--- src/rtl/lock_pkg.sv ---
// Shared state encodings and default settings for the lock supervisor
// and the seven-segment state decoder.
package lock_pkg;

    localparam logic [2:0] ST_IDLE    = 3'd0;
    localparam logic [2:0] ST_ENTRY   = 3'd1;
    localparam logic [2:0] ST_CHECK   = 3'd2;
    localparam logic [2:0] ST_OPEN    = 3'd3;
    localparam logic [2:0] ST_LOCKOUT = 3'd4;
    localparam logic [2:0] ST_PROGRAM = 3'd5;

    localparam int         DEF_CODE_LEN   = 6;
    localparam logic [5:0] DEF_CODE       = 6'b010110;
    localparam int         DEF_MAX_FAIL   = 3;
    localparam int         DEF_OPEN_TICKS = 5;
    localparam int         DEF_LOCK_TICKS = 10;
    localparam int         DEF_IDLE_TICKS = 4;

endpackage

--- src/rtl/lock_timer.sv ---
// Tick-enabled up-counter with synchronous clear; done pulses on the tick
// that brings the count up to the limit.
module lock_timer #(
    parameter int W = 4
) (
    input  logic         clk_100Mhz,
    input  logic         reset,
    input  logic         tick,
    input  logic         clr,
    input  logic [W-1:0] limit,
    output logic         done
);

    logic [W-1:0] count;

    always_ff @(posedge clk_100Mhz or negedge reset) begin
        if (!reset) begin
            count <= '0;
        end else if (clr) begin
            count <= '0;
        end else if (tick && (count < limit)) begin
            count <= count + W'(1);
        end
    end

    assign done = tick && ((count + W'(1)) == limit);

endmodule

--- src/rtl/lock_supervisor.sv ---
// Code-entry lock controller: serial code entry, compare, timed unlock,
// failure lockout and in-field reprogramming of the code.
module lock_supervisor
    import lock_pkg::*;
#(
    parameter int                  CODE_LEN     = DEF_CODE_LEN,
    parameter logic [CODE_LEN-1:0] DEFAULT_CODE = DEF_CODE,
    parameter int                  MAX_FAIL     = DEF_MAX_FAIL,
    parameter int                  OPEN_TICKS   = DEF_OPEN_TICKS,
    parameter int                  LOCK_TICKS   = DEF_LOCK_TICKS,
    parameter int                  IDLE_TICKS   = DEF_IDLE_TICKS
) (
    input  logic       clk_100Mhz,
    input  logic       reset,
    input  logic       tick,
    input  logic       bit_valid,
    input  logic       bit_val,
    input  logic       prog_req,
    output logic       unlock,
    output logic       alarm,
    output logic [1:0] fail_cnt,
    output logic [2:0] state_code
);

    localparam int MAX_OI = (OPEN_TICKS > IDLE_TICKS) ? OPEN_TICKS : IDLE_TICKS;
    localparam int MAX_T  = (LOCK_TICKS > MAX_OI) ? LOCK_TICKS : MAX_OI;
    localparam int T_W    = $clog2(MAX_T + 1);
    localparam int BC_W   = $clog2(CODE_LEN + 1);

    logic [2:0]          state, state_nx;
    logic [CODE_LEN-1:0] shreg, shreg_nx, code, code_nx, shifted;
    logic [BC_W-1:0]     bit_cnt, bit_cnt_nx;
    logic [1:0]          fail_nx;
    logic                unlock_nx, alarm_nx, last_bit;
    logic [T_W-1:0]      limit;
    logic                timer_clr, timer_done;

    // One shift register serves both code entry and reprogramming; it is
    // always empty whenever the FSM sits in IDLE or OPEN.
    assign shifted  = {shreg[CODE_LEN-2:0], bit_val};
    assign last_bit = (bit_cnt + BC_W'(1)) == BC_W'(CODE_LEN);

    always_comb begin
        case (state)
            ST_OPEN:    limit = T_W'(OPEN_TICKS);
            ST_LOCKOUT: limit = T_W'(LOCK_TICKS);
            default:    limit = T_W'(IDLE_TICKS);
        endcase
    end

    assign timer_clr = (state_nx != state) || (state == ST_IDLE) ||
                       (bit_valid && ((state == ST_ENTRY) || (state == ST_PROGRAM)));

    lock_timer #(.W(T_W)) u_timer (
        .clk_100Mhz (clk_100Mhz),
        .reset      (reset),
        .tick       (tick),
        .clr        (timer_clr),
        .limit      (limit),
        .done       (timer_done)
    );

    always_comb begin
        state_nx   = state;
        shreg_nx   = shreg;
        bit_cnt_nx = bit_cnt;
        code_nx    = code;
        fail_nx    = fail_cnt;
        case (state)
            ST_IDLE: begin
                if (bit_valid) begin
                    shreg_nx   = CODE_LEN'(bit_val);
                    bit_cnt_nx = BC_W'(1);
                    state_nx   = ST_ENTRY;
                end
            end
            ST_ENTRY: begin
                // A bit arriving on the timeout tick wins and keeps the entry alive.
                if (bit_valid) begin
                    shreg_nx   = shifted;
                    bit_cnt_nx = bit_cnt + BC_W'(1);
                    if (last_bit) state_nx = ST_CHECK;
                end else if (timer_done) begin
                    shreg_nx   = '0;
                    bit_cnt_nx = '0;
                    state_nx   = ST_IDLE;
                end
            end
            ST_CHECK: begin
                shreg_nx   = '0;
                bit_cnt_nx = '0;
                if (shreg == code) begin
                    fail_nx  = '0;
                    state_nx = ST_OPEN;
                end else begin
                    fail_nx  = fail_cnt + 2'd1;
                    state_nx = (fail_nx == 2'(MAX_FAIL)) ? ST_LOCKOUT : ST_IDLE;
                end
            end
            ST_OPEN: begin
                if (prog_req)        state_nx = ST_PROGRAM;
                else if (timer_done) state_nx = ST_IDLE;
            end
            ST_PROGRAM: begin
                if (bit_valid) begin
                    shreg_nx   = shifted;
                    bit_cnt_nx = bit_cnt + BC_W'(1);
                    if (last_bit) begin
                        code_nx    = shifted;
                        shreg_nx   = '0;
                        bit_cnt_nx = '0;
                        state_nx   = ST_IDLE;
                    end
                end else if (timer_done) begin
                    shreg_nx   = '0;
                    bit_cnt_nx = '0;
                    state_nx   = ST_IDLE;
                end
            end
            ST_LOCKOUT: begin
                if (timer_done) begin
                    fail_nx  = '0;
                    state_nx = ST_IDLE;
                end
            end
            default: begin
                shreg_nx   = '0;
                bit_cnt_nx = '0;
                fail_nx    = '0;
                state_nx   = ST_IDLE;
            end
        endcase
        unlock_nx = (state_nx == ST_OPEN) || (state_nx == ST_PROGRAM);
        alarm_nx  = (state_nx == ST_LOCKOUT);
    end

    always_ff @(posedge clk_100Mhz or negedge reset) begin
        if (!reset) begin
            state    <= ST_IDLE;
            shreg    <= '0;
            bit_cnt  <= '0;
            code     <= DEFAULT_CODE;
            fail_cnt <= '0;
            unlock   <= 1'b0;
            alarm    <= 1'b0;
        end else begin
            state    <= state_nx;
            shreg    <= shreg_nx;
            bit_cnt  <= bit_cnt_nx;
            code     <= code_nx;
            fail_cnt <= fail_nx;
            unlock   <= unlock_nx;
            alarm    <= alarm_nx;
        end
    end

    assign state_code = state;

endmodule

--- config.mk ---
export PLATFORM = ihp-sg13g2
export DESIGN_NAME = lock_supervisor
export DESIGN_NICKNAME = d
export VERILOG_FILES = /design/src/rtl/lock_pkg.sv /design/src/rtl/lock_timer.sv /design/src/rtl/lock_supervisor.sv
export SDC_FILE = /design/constraint.sdc
export NUM_CORES = 1
export LEC_CHECK = 0
export BUFFER_PORTS_ARGS = -buffer_cell sg13g2_buf_1
export CAP_MARGIN = 20
export CORE_MARGIN = 35
export CORE_UTILIZATION = 54
export DETAILED_ROUTE_END_ITERATION = 7
export GPL_TIMING_DRIVEN = 0
export MAX_ROUTING_LAYER = Metal4
export PLACE_DENSITY = 0.88
export SYNTH_ARGS = -nofsm -noshare
export SYNTH_HDL_FRONTEND = slang
export SYNTH_SLANG_ARGS = --single-unit
--- constraint.sdc ---
create_clock -name clk_100Mhz -period 1.04 [get_ports clk_100Mhz]
set_input_delay 0.208 -clock clk_100Mhz [delete_from_list [all_inputs] [get_ports clk_100Mhz]]
set_output_delay 0.208 -clock clk_100Mhz [all_outputs]
set_load 0.02 [all_outputs]
==> qor.txt, run 1 <==
Status: finished, violations left
Failing checks: negative setup slack
Crit path top cell by count: buf_2
Slowest stage cell, crit path: dfrbpq_2
Family with the most delay on the worst path: compound AO/OA/AOI/OAI gates
Mapped Area: 2860 um^2
Cells after Synth: 185
Fin util: 72.5%
Least-Margin Pin Slew: 0.249 ns
Hold Path Cell Cnt: 3
Fill cell count: 207
Tapcells: 0
Clock tree sinks: 26
Buf/Inv on CP: 3
RSZ-0062 raised after global routing: true
CTS root buffer: buf_4
Hold Vio Cnt, Final: 0
CP Depth: 8
Comb pwr share: 38.2%
Fin crit share: 123%
Crit. End Element: register
Critical Path RT: 1.13 ns
Hold_buf cts: 0
Avg WL per Cell: 26.6 um
Pleak: 112 nW
Metal3 WL post-DR: 2.63 mm
H-tree depth: 2
Sequential area share after synthesis: 44.5%
Final routed DRC violation total: 0
Relative slew slack: 90.1%
Worst vdd ir: 9.84 mV
Vias: 1721
Metal2 WL: 3.23 mm
Worst Hold Class: input port to register
Overall Power: 4.04 mW
Final WL: 6.79 mm
Clock transition at the registers of the reported paths: 0.05 ns
Seq pwr share: 51.3%
Switching pwr: 1.28 mW
Worst skew pair latency: 0.20 ns
Number of cells on the worst reg-to-reg path: 8
Syn Area/Cell: 15.5 um^2
Total global-route track usage: 6.03%
Max Clock Freq: 780 MHz
# IOs: 13
Ant diodes: 0
Fin. max-slew vios: 0
Total gr overflow: 0
Clock Skew: 0.00889 ns
TritonRoute pass-1 iters: 4
HPWL Detailed: 4.05 mm
Area Overhead vs Synth: 24.8%
Final min period: 1.28 ns
Vias per cell: 6.75
Vias in the first global route: 1578
Final setup fails: 26
CP max FO: 5
Die height: 143 um
CTS max path bufs: 2
Pwr per Cell Area: 1130 nW/um^2
Yosys cell types: 31
Crit-path cells: buf_1 > and4_2 > o21ai_1 > buf_2 > a21o_1 > a221oi_1 > buf_2 > nor3_2
YS warnings: 1
Post-layout nets: 260
Hold WS: 0.185 ns
Sw frac: 31.6%
Synth Net Count: 191
Die width: 143 um
Layout cell share with drive strength beyond 1: 25.1%
Pre-CTS setup slack: -0.494 ns
Pint: 2.76 mW
Max cap viols: 0
Startpoint Class: register
CTS tree: done
Starting Density: 58.1%
Yosys reg bits: 26
Core Region: 4930 um^2
Largest net degree at the start of global routing: 9
Initial antenna violation count: 0
Clock group share of total power: 10.4%
Worst Path Arrival: 1.37 ns
CP peak stage delay: 0.21 ns
Cts bufs inserted: 5
DIE AREA: 20400 um^2
Max-fanout violation count: 0
DRT iter0 DRCs: 144
Row Count: 18
Final worst slack: -0.242 ns
Placer Congestion: 0.602
Metal4 wire length: 923 um
First-pass GRT wire length: 10.1 mm
Remaining antenna violation count: 0
IO buf count: 11
CP Class: register to register
-- cell type report --
cell class	count	area, um^2	area share, %
clock buffers	6	79.8	2.23
multi-input cells	141	1490	41.6
plain buffers	5	70.8	1.98
inverters	12	78.0	2.18
clock inverters	2	10.9	0.305
flip-flops and latches	26	1300	36.3
repair buffers	63	550	15.4
-- cells in the mapped netlist (all sizes together) --
master	n	area share [%]
nand2	24	6.1
buf	6	3.7
and2	9	2.9
nor3	7	2.2
a22oi	2	0.76
nor2	12	3.2
a221oi	2	1.0
mux2	2	1.3
a21oi	10	3.4
xor2	4	2.0
and3	1	0.44
o21ai	21	6.7
inv	12	2.6
a21o	7	3.1
and4	2	1.1
nand2b	2	0.63
xnor2	6	3.0
nand3	11	3.5
dfrbpq	26	44
nand3b	3	1.3
nor4	3	2.3
nor2b	8	2.5
nand4	5	1.9
-- per-stage QoR --
step	instance area, um^2	setup TNS, ns	std cells
finish	3570	-4.18	255
global route	3570	-5.53	255
CTS	3490	-2.37	249
detailed placement	3020	-8.69	206
global placement	2950	-3.53	196
floorplan	2870	-0.410	185
-- final timing paths --
| kind | start | endpoint | slack, ns |
|---|---|---|---|
| min in group asynchronous | reset | u_timer.count[3] | 0.35 |
| max in group asynchronous | reset | code[5] | 0.10 |
| worst min register to register | code[4] | code[4] | 0.30 |
| worst min-delay path | bit_val | shreg[0] | 0.19 |
| worst max-delay path | u_timer.count[3] | u_timer.count[1] | -0.24 |
| worst max register to register | u_timer.count[3] | u_timer.count[1] | -0.24 |
-- layer usage --
metal / global-route usage, % / vias up / part of all wire (%)
Metal4: 0.356 / 0 / 14
Metal2: 11.4 / 773 / 48
Metal1: - / 801 / -
Metal5: - / - / 0
Metal3: 6.24 / 147 / 39
-- power by group through the flow --
stage / combinational [mW] / clock, mW / sequential (mW)
2_1_floorplan: 0.848 / 0 / 2.06
3_3_place_gp: 1.11 / 0 / 2.06
3_5_place_dp: 1.16 / 0 / 2.07
4_1_cts: 1.38 / 0.425 / 2.07
5_1_grt: 1.64 / 0.468 / 2.10
6_report: 1.54 / 0.420 / 2.07
-- worst reg2reg max path: cells and delay by family, from the launching register on --
| kind | cells | stage delay (ns) |
|---|---|---|
| AND/OR/NAND/NOR | 2 | 0.25 |
| buffers and inverters | 3 | 0.35 |
| flip-flops | 1 | 0.21 |
| AO/OA/AOI/OAI | 3 | 0.36 |
-- cells in the final DEF (no fill, tap or decap) --
cell,instances
xor2_1,4
nand2_1,20
inv_4,2
nand2_2,4
and4_2,1
and3_1,1
a221oi_1,2
buf_4,7
nand4_1,5
nor3_2,5
buf_16,1
nand3b_1,3
nand2b_1,2
a21oi_2,3
mux2_1,2
nand3_1,11
buf_2,14
nor2_2,2
dfrbpq_2,14
a21o_1,7
nor3_1,2
xnor2_1,6
a21oi_1,7
inv_2,1
nor4_2,3
and2_1,7
and4_1,1
o21ai_1,21
inv_1,11
nor2b_1,6
dfrbpq_1,12
buf_1,49
and2_2,2
buf_8,3
nor2_1,10
nor2b_2,2
a22oi_1,2
-- cells by family after synthesis --
| family | share of synthesized area [%] |
|---|---|
| multiplexers | 1.27 |
| buffers and inverters | 6.27 |
| XOR/XNOR | 5.07 |
| flip-flops | 44.5 |
| AND/OR/NAND/NOR | 28.0 |
| AO/OA/AOI/OAI | 14.9 |
-- repair_timing --
action / CTS / global route
setup buffers: 36 / 6
cloned: 0 / 0
pin swaps: 21 / 17
endpoints found under the setup margin: 26 / 26
resized for setup: 30 / 14
-- state kept, by name, summed over array words and instances (netlist names) --
name           cells
unlock             1
bit_cnt            3
state_code         3
code               6
shreg              6
u_timer.count      4
fail_cnt           2
alarm              1
Note: power is estimated with default switching activity, not from simulation.
==> inputs of run 2 (changes only) <==
- CORE_ASPECT_RATIO: unset -> 0.5
- CORE_UTILIZATION: 54 -> 31
- PLACE_DENSITY: 0.88 -> 0.59
- SKIP_CTS_REPAIR_TIMING: unset -> 1
==> qor.txt, run 2 (synthesis results as in run 1) <==
Startpoint Class: register
Final routed DRC violation total: 0
First-pass GRT wire length: 8.43 mm
Clock Skew: 0.00814 ns
Critical Path RT: 1.13 ns
DP Area: 3020 um^2
Post-route setup TNS: -3.60 ns
Final WL: 5.94 mm
Max cap viols: 0
Commonest cells after routing, fill and taps aside: 50 x buf_1, 21 x o21ai_1, 21 x nand2_1
DRT iter0 DRCs: 68
Pre-CTS setup slack: -0.548 ns
CTS root buffer: buf_4
Vias: 1543
Least-Margin Pin Slew: 0.235 ns
Remaining antenna violation count: 0
Most common cell after layout, fill and taps aside: buf_1
Die width: 206 um
CTS tree: done
CTS max path bufs: 2
Fin crit share: 125%
Die height: 138 um
HPWL Detailed: 4.26 mm
Tapcells: 0
Pleak: 341 nW
Row Count: 17
Final min period: 1.30 ns
Clock tree sinks: 26
Fin. max-slew vios: 0
Crit. End Element: register
Clock transition at the registers of the reported paths: 0.05 ns
Ant diodes: 0
Vias in the first global route: 1357
Max-fanout violation count: 0
Post-layout nets: 257
Failing checks: negative setup slack
IO buf count: 11
Total gr overflow: 0
Worst skew pair latency: 0.20 ns
Avg WL per Cell: 23.7 um
Layout Cells excl Fill: 251
Metal2 WL: 3.28 mm
Hold Vio Cnt, Final: 0
Cts bufs inserted: 5
Metal4 wire length: 351 um
Relative slew slack: 90.6%
Buf/Inv on CP: 2
CP peak stage delay: 0.22 ns
Biggest regs: code (6), shreg (6), u_timer.count (4)
Fill cell count: 555
RSZ-0062 raised after global routing: true
Initial antenna violation count: 0
Post-placement cell count: 206
Pwr per Cell Area: 1130 nW/um^2
DIE AREA: 28400 um^2
Vias per cell: 6.15
Cell area after layout: 3530 um^2
Total global-route track usage: 3.49%
Max Clock Freq: 768 MHz
Worst Path Arrival: 1.39 ns
H-tree depth: 2
Family with the most delay on the worst path: simple AND/OR/NAND/NOR gates
Core Region: 8730 um^2
CP Class: register to register
Final setup fails: 25
Starting Density: 32.8%
Slowest stage cell, crit path: nor4_2
Worst vdd ir: 9.92 mV
Placer Congestion: 0.553
# IOs: 13
Area Overhead vs Synth: 23.2%
Layout cell share with drive strength beyond 1: 20.3%
Largest net degree at the start of global routing: 9
Worst Hold Class: input port to register
Status: finished, violations left
TritonRoute pass-1 iters: 4
Final worst slack: -0.263 ns
Metal3 WL post-DR: 2.31 mm
CP max FO: 4
Crit-path cells: xnor2_1 > nor4_2 > nand3_1 > buf_1 > a221oi_1 > buf_2 > nor3_1
==> run 2: changes by cell type in the layout (fill, tap and decap cells not counted), moves of 2 or more <==
cell      change
buf_8         +2
dfrbpq_1      +3
inv_2         +2
buf_2         -8
nor3_2        -4
dfrbpq_2      -3
nor3_1        +4
==> run 2: worst paths after layout <==
kind | from | to | slack [ns] | depth (start not counted)
worst max register to register | shreg[1] | u_timer.count[0] | -0.26 | 7
worst min-delay path | bit_val | shreg[0] | 0.18 | 3
worst max-delay path | shreg[1] | u_timer.count[0] | -0.26 | 7
max in group asynchronous | reset | code[3] | 0.13 | 4
worst min register to register | code[5] | code[5] | 0.29 | 2
min in group asynchronous | reset | u_timer.count[3] | 0.34 | 2
==> run 2: metrics by stage <==
stage	total power [mW]	hold WS, ns	util (%)
after floorplan	2.91	0.270	-
after global placement	3.20	0.283	33.8
after detailed placement	3.24	0.284	34.6
after CTS	3.66	0.177	35.6
after global routing	4.17	0.191	40.4
final	3.97	0.183	40.4
==> run 2: tightest hold or removal path: stages <==
cell and delay [ns]:
buf_1 0.06, o21ai_1 0.04, o21ai_1 0.04
==> run 2: power by group <==
group / internal [mW] / switching (mW)
clock: 0.184 / 0.230
sequential: 1.86 / 0.184
combinational: 0.736 / 0.776
==> run 2: metal layers <==
metal	up-vias	global-route usage, %	part of all wire [%]
Metal2	681	6.49	55
Metal1	792	-	-
Metal5	-	-	0
Metal3	70	3.88	39
Metal4	0	0	5.9
==> run 2: cell type report <==
cell class	instances	area [um^2]	share of cell area, %
clock inverter	2	10.9	0.309
buffer	5	70.8	2.01
clock buffer	5	72.6	2.06
inverter	12	76.2	2.16
timing repair buffer	60	553	15.7
multi-input combinational	141	1450	41.1
sequential	26	1290	36.7
==> inputs of run 3 (changes only) <==
- PLACE_DENSITY: 0.59 -> 0.57
- clock period: 1.04 -> 1.4 ns (I/O delays scaled with it)
==> qor.txt, run 3 (synthesis results as in run 1) <==
Metal4 wire length: 128 um
Fin util: 36.8%
H-tree depth: 2
Commonest cells after routing, fill and taps aside: 31 x buf_1, 25 x dfrbpq_1, 24 x nand2_1
Total global-route track usage: 3.47%
Least-Margin Pin Slew: 0.314 ns
Final min period: 1.37 ns
Register-to-Register Setup Slack: 0.03 ns
Worst Hold Class: input port to register
Comb pwr share: 33.6%
Pint: 1.92 mW
Vias per cell: 6.14
Vias in the first global route: 1347
Vias: 1382
Number of cells on the worst reg-to-reg path: 8
# IOs: 13
RR Startpoint: u_timer.count[0]
Core Region: 8730 um^2
Crit. End Element: register
Most common cell after layout, fill and taps aside: buf_1
Hold Vio Cnt, Final: 0
Max-fanout violation count: 0
DIE AREA: 28400 um^2
Ant diodes: 0
Family with the most delay on the worst path: compound AO/OA/AOI/OAI gates
Clock tree sinks: 26
CP max FO: 8
CTS root buffer: buf_4
Post-layout nets: 231
Critical Path RT: 1.49 ns
TritonRoute pass-1 iters: 4
Clock group share of total power: 11.1%
Final routed DRC violation total: 0
Metal2 WL: 3.14 mm
First-pass GRT wire length: 8.37 mm
Overall Power: 2.75 mW
Initial antenna violation count: 0
Worst setup endpoint: u_timer.count[0]
CP peak stage delay: 0.21 ns
Area Overhead vs Synth: 12.3%
Fin. max-slew vios: 0
Max cap viols: 0
Final WL: 5.54 mm
Launch point of the worst path: u_timer.count[0]
Buf/Inv on CP: 3
Status: completed
Worst vdd ir: 4.33 mV
Startpoint Class: register
Placer Congestion: 0.558
Pwr per Cell Area: 855 nW/um^2
HPWL Detailed: 4.22 mm
Avg WL per Cell: 24.6 um
Largest net degree at the start of global routing: 9
Crit path top cell by count: buf_2
Tapcells: 0
Metal3 WL post-DR: 2.27 mm
Row Count: 17
Final setup fails: 0
Worst Path Arrival: 1.46 ns
IO buf count: 11
Max Clock Freq: 727 MHz
Die height: 138 um
Relative slew slack: 87.5%
Pleak: 356 nW
Capturing point of the worst reg2reg path: u_timer.count[0]
Die width: 206 um
Cts bufs inserted: 5
CTS tree: done
Seq pwr share: 55.2%
Biggest regs: code (6), shreg (6), u_timer.count (4)
Sw frac: 30.0%
Crit-path cells: buf_16 > buf_2 > and4_2 > o21ai_1 > a21o_2 > a221oi_1 > buf_2 > nor3_1
DRT iter0 DRCs: 53
CTS max path bufs: 2
Slowest stage cell, crit path: dfrbpq_2
Fin crit share: 98.2%
Worst skew pair latency: 0.20 ns
Layout cell share with drive strength beyond 1: 11.6%
CP Class: register to register
Clock transition at the registers of the reported paths: 0.05 ns
Remaining antenna violation count: 0
Total gr overflow: 0
Starting Density: 32.8%
Clock Skew: 0.00730 ns
Hold Path Cell Cnt: 3
CP Depth: 8
Switching pwr: 824 uW
run 3: cell count changes in the layout (fill, tap and decap cells not counted), sizes merged:
| cell | delta |
|---|---|
| buf | -26 |
run 3: power groups by stage:
stage                     logic, mW  clock network [mW]  registers (mW)
final                         0.924               0.305            1.52
after global placement        0.845                   0            1.53
after detailed placement      0.865                   0            1.53
after CTS                     0.870               0.311            1.52
after global routing           1.01               0.330            1.54
after floorplan               0.630                   0            1.53
run 3: final cells by class:
class	instances	area, um^2
Sequential cell	26	1280
Buffer	6	105
Fill cell	570	5510
Clock inverter	2	10.9
Timing Repair Buffer	33	254
Multi-Input combinational cell	141	1420
Inverter	12	74.4
Clock buffer	5	72.6
run 3: metal layers:
layer   up-vias  track usage (%)  part of all wire (%)
Metal1      736                -                     -
Metal2      612             6.44                    57
Metal3       34             3.86                    41
Metal4        0                0                   2.3
Metal5        -                -                     0
run 3: worst min-delay path by stage:
stage          slack, ns  endpoint  startpoint
3_5_place_dp        0.28   code[5]     code[5]
4_1_cts             0.25  shreg[0]     bit_val
5_1_grt             0.25  shreg[0]     bit_val
2_1_floorplan       0.27   code[3]     code[3]
3_3_place_gp        0.28   code[5]     code[5]
6_report            0.25  shreg[0]     bit_val
run 3: per-stage QoR:
stage | area, um^2 | cells | worst slack, ns | hold WS [ns] | TNS (ns)
detailed placement | 3020 | 206 | -0.192 | 0.284 | -0.825
global route | 3220 | 225 | -0.0494 | 0.252 | -0.184
CTS | 3100 | 213 | -0.208 | 0.246 | -1.01
finish | 3220 | 225 | 0.0253 | 0.253 | 0
floorplan | 2860 | 185 | 0.198 | 0.270 | 0
global placement | 2940 | 196 | 0.00117 | 0.282 | 0
run 3: worst reg2reg max path: stages, from the launching register on:
cell and delay (ns):
dfrbpq_2 0.21, buf_16 0.07, buf_2 0.12, and4_2 0.18, o21ai_1 0.12, a21o_2 0.19
a221oi_1 0.17, buf_2 0.15, nor3_1 0.05
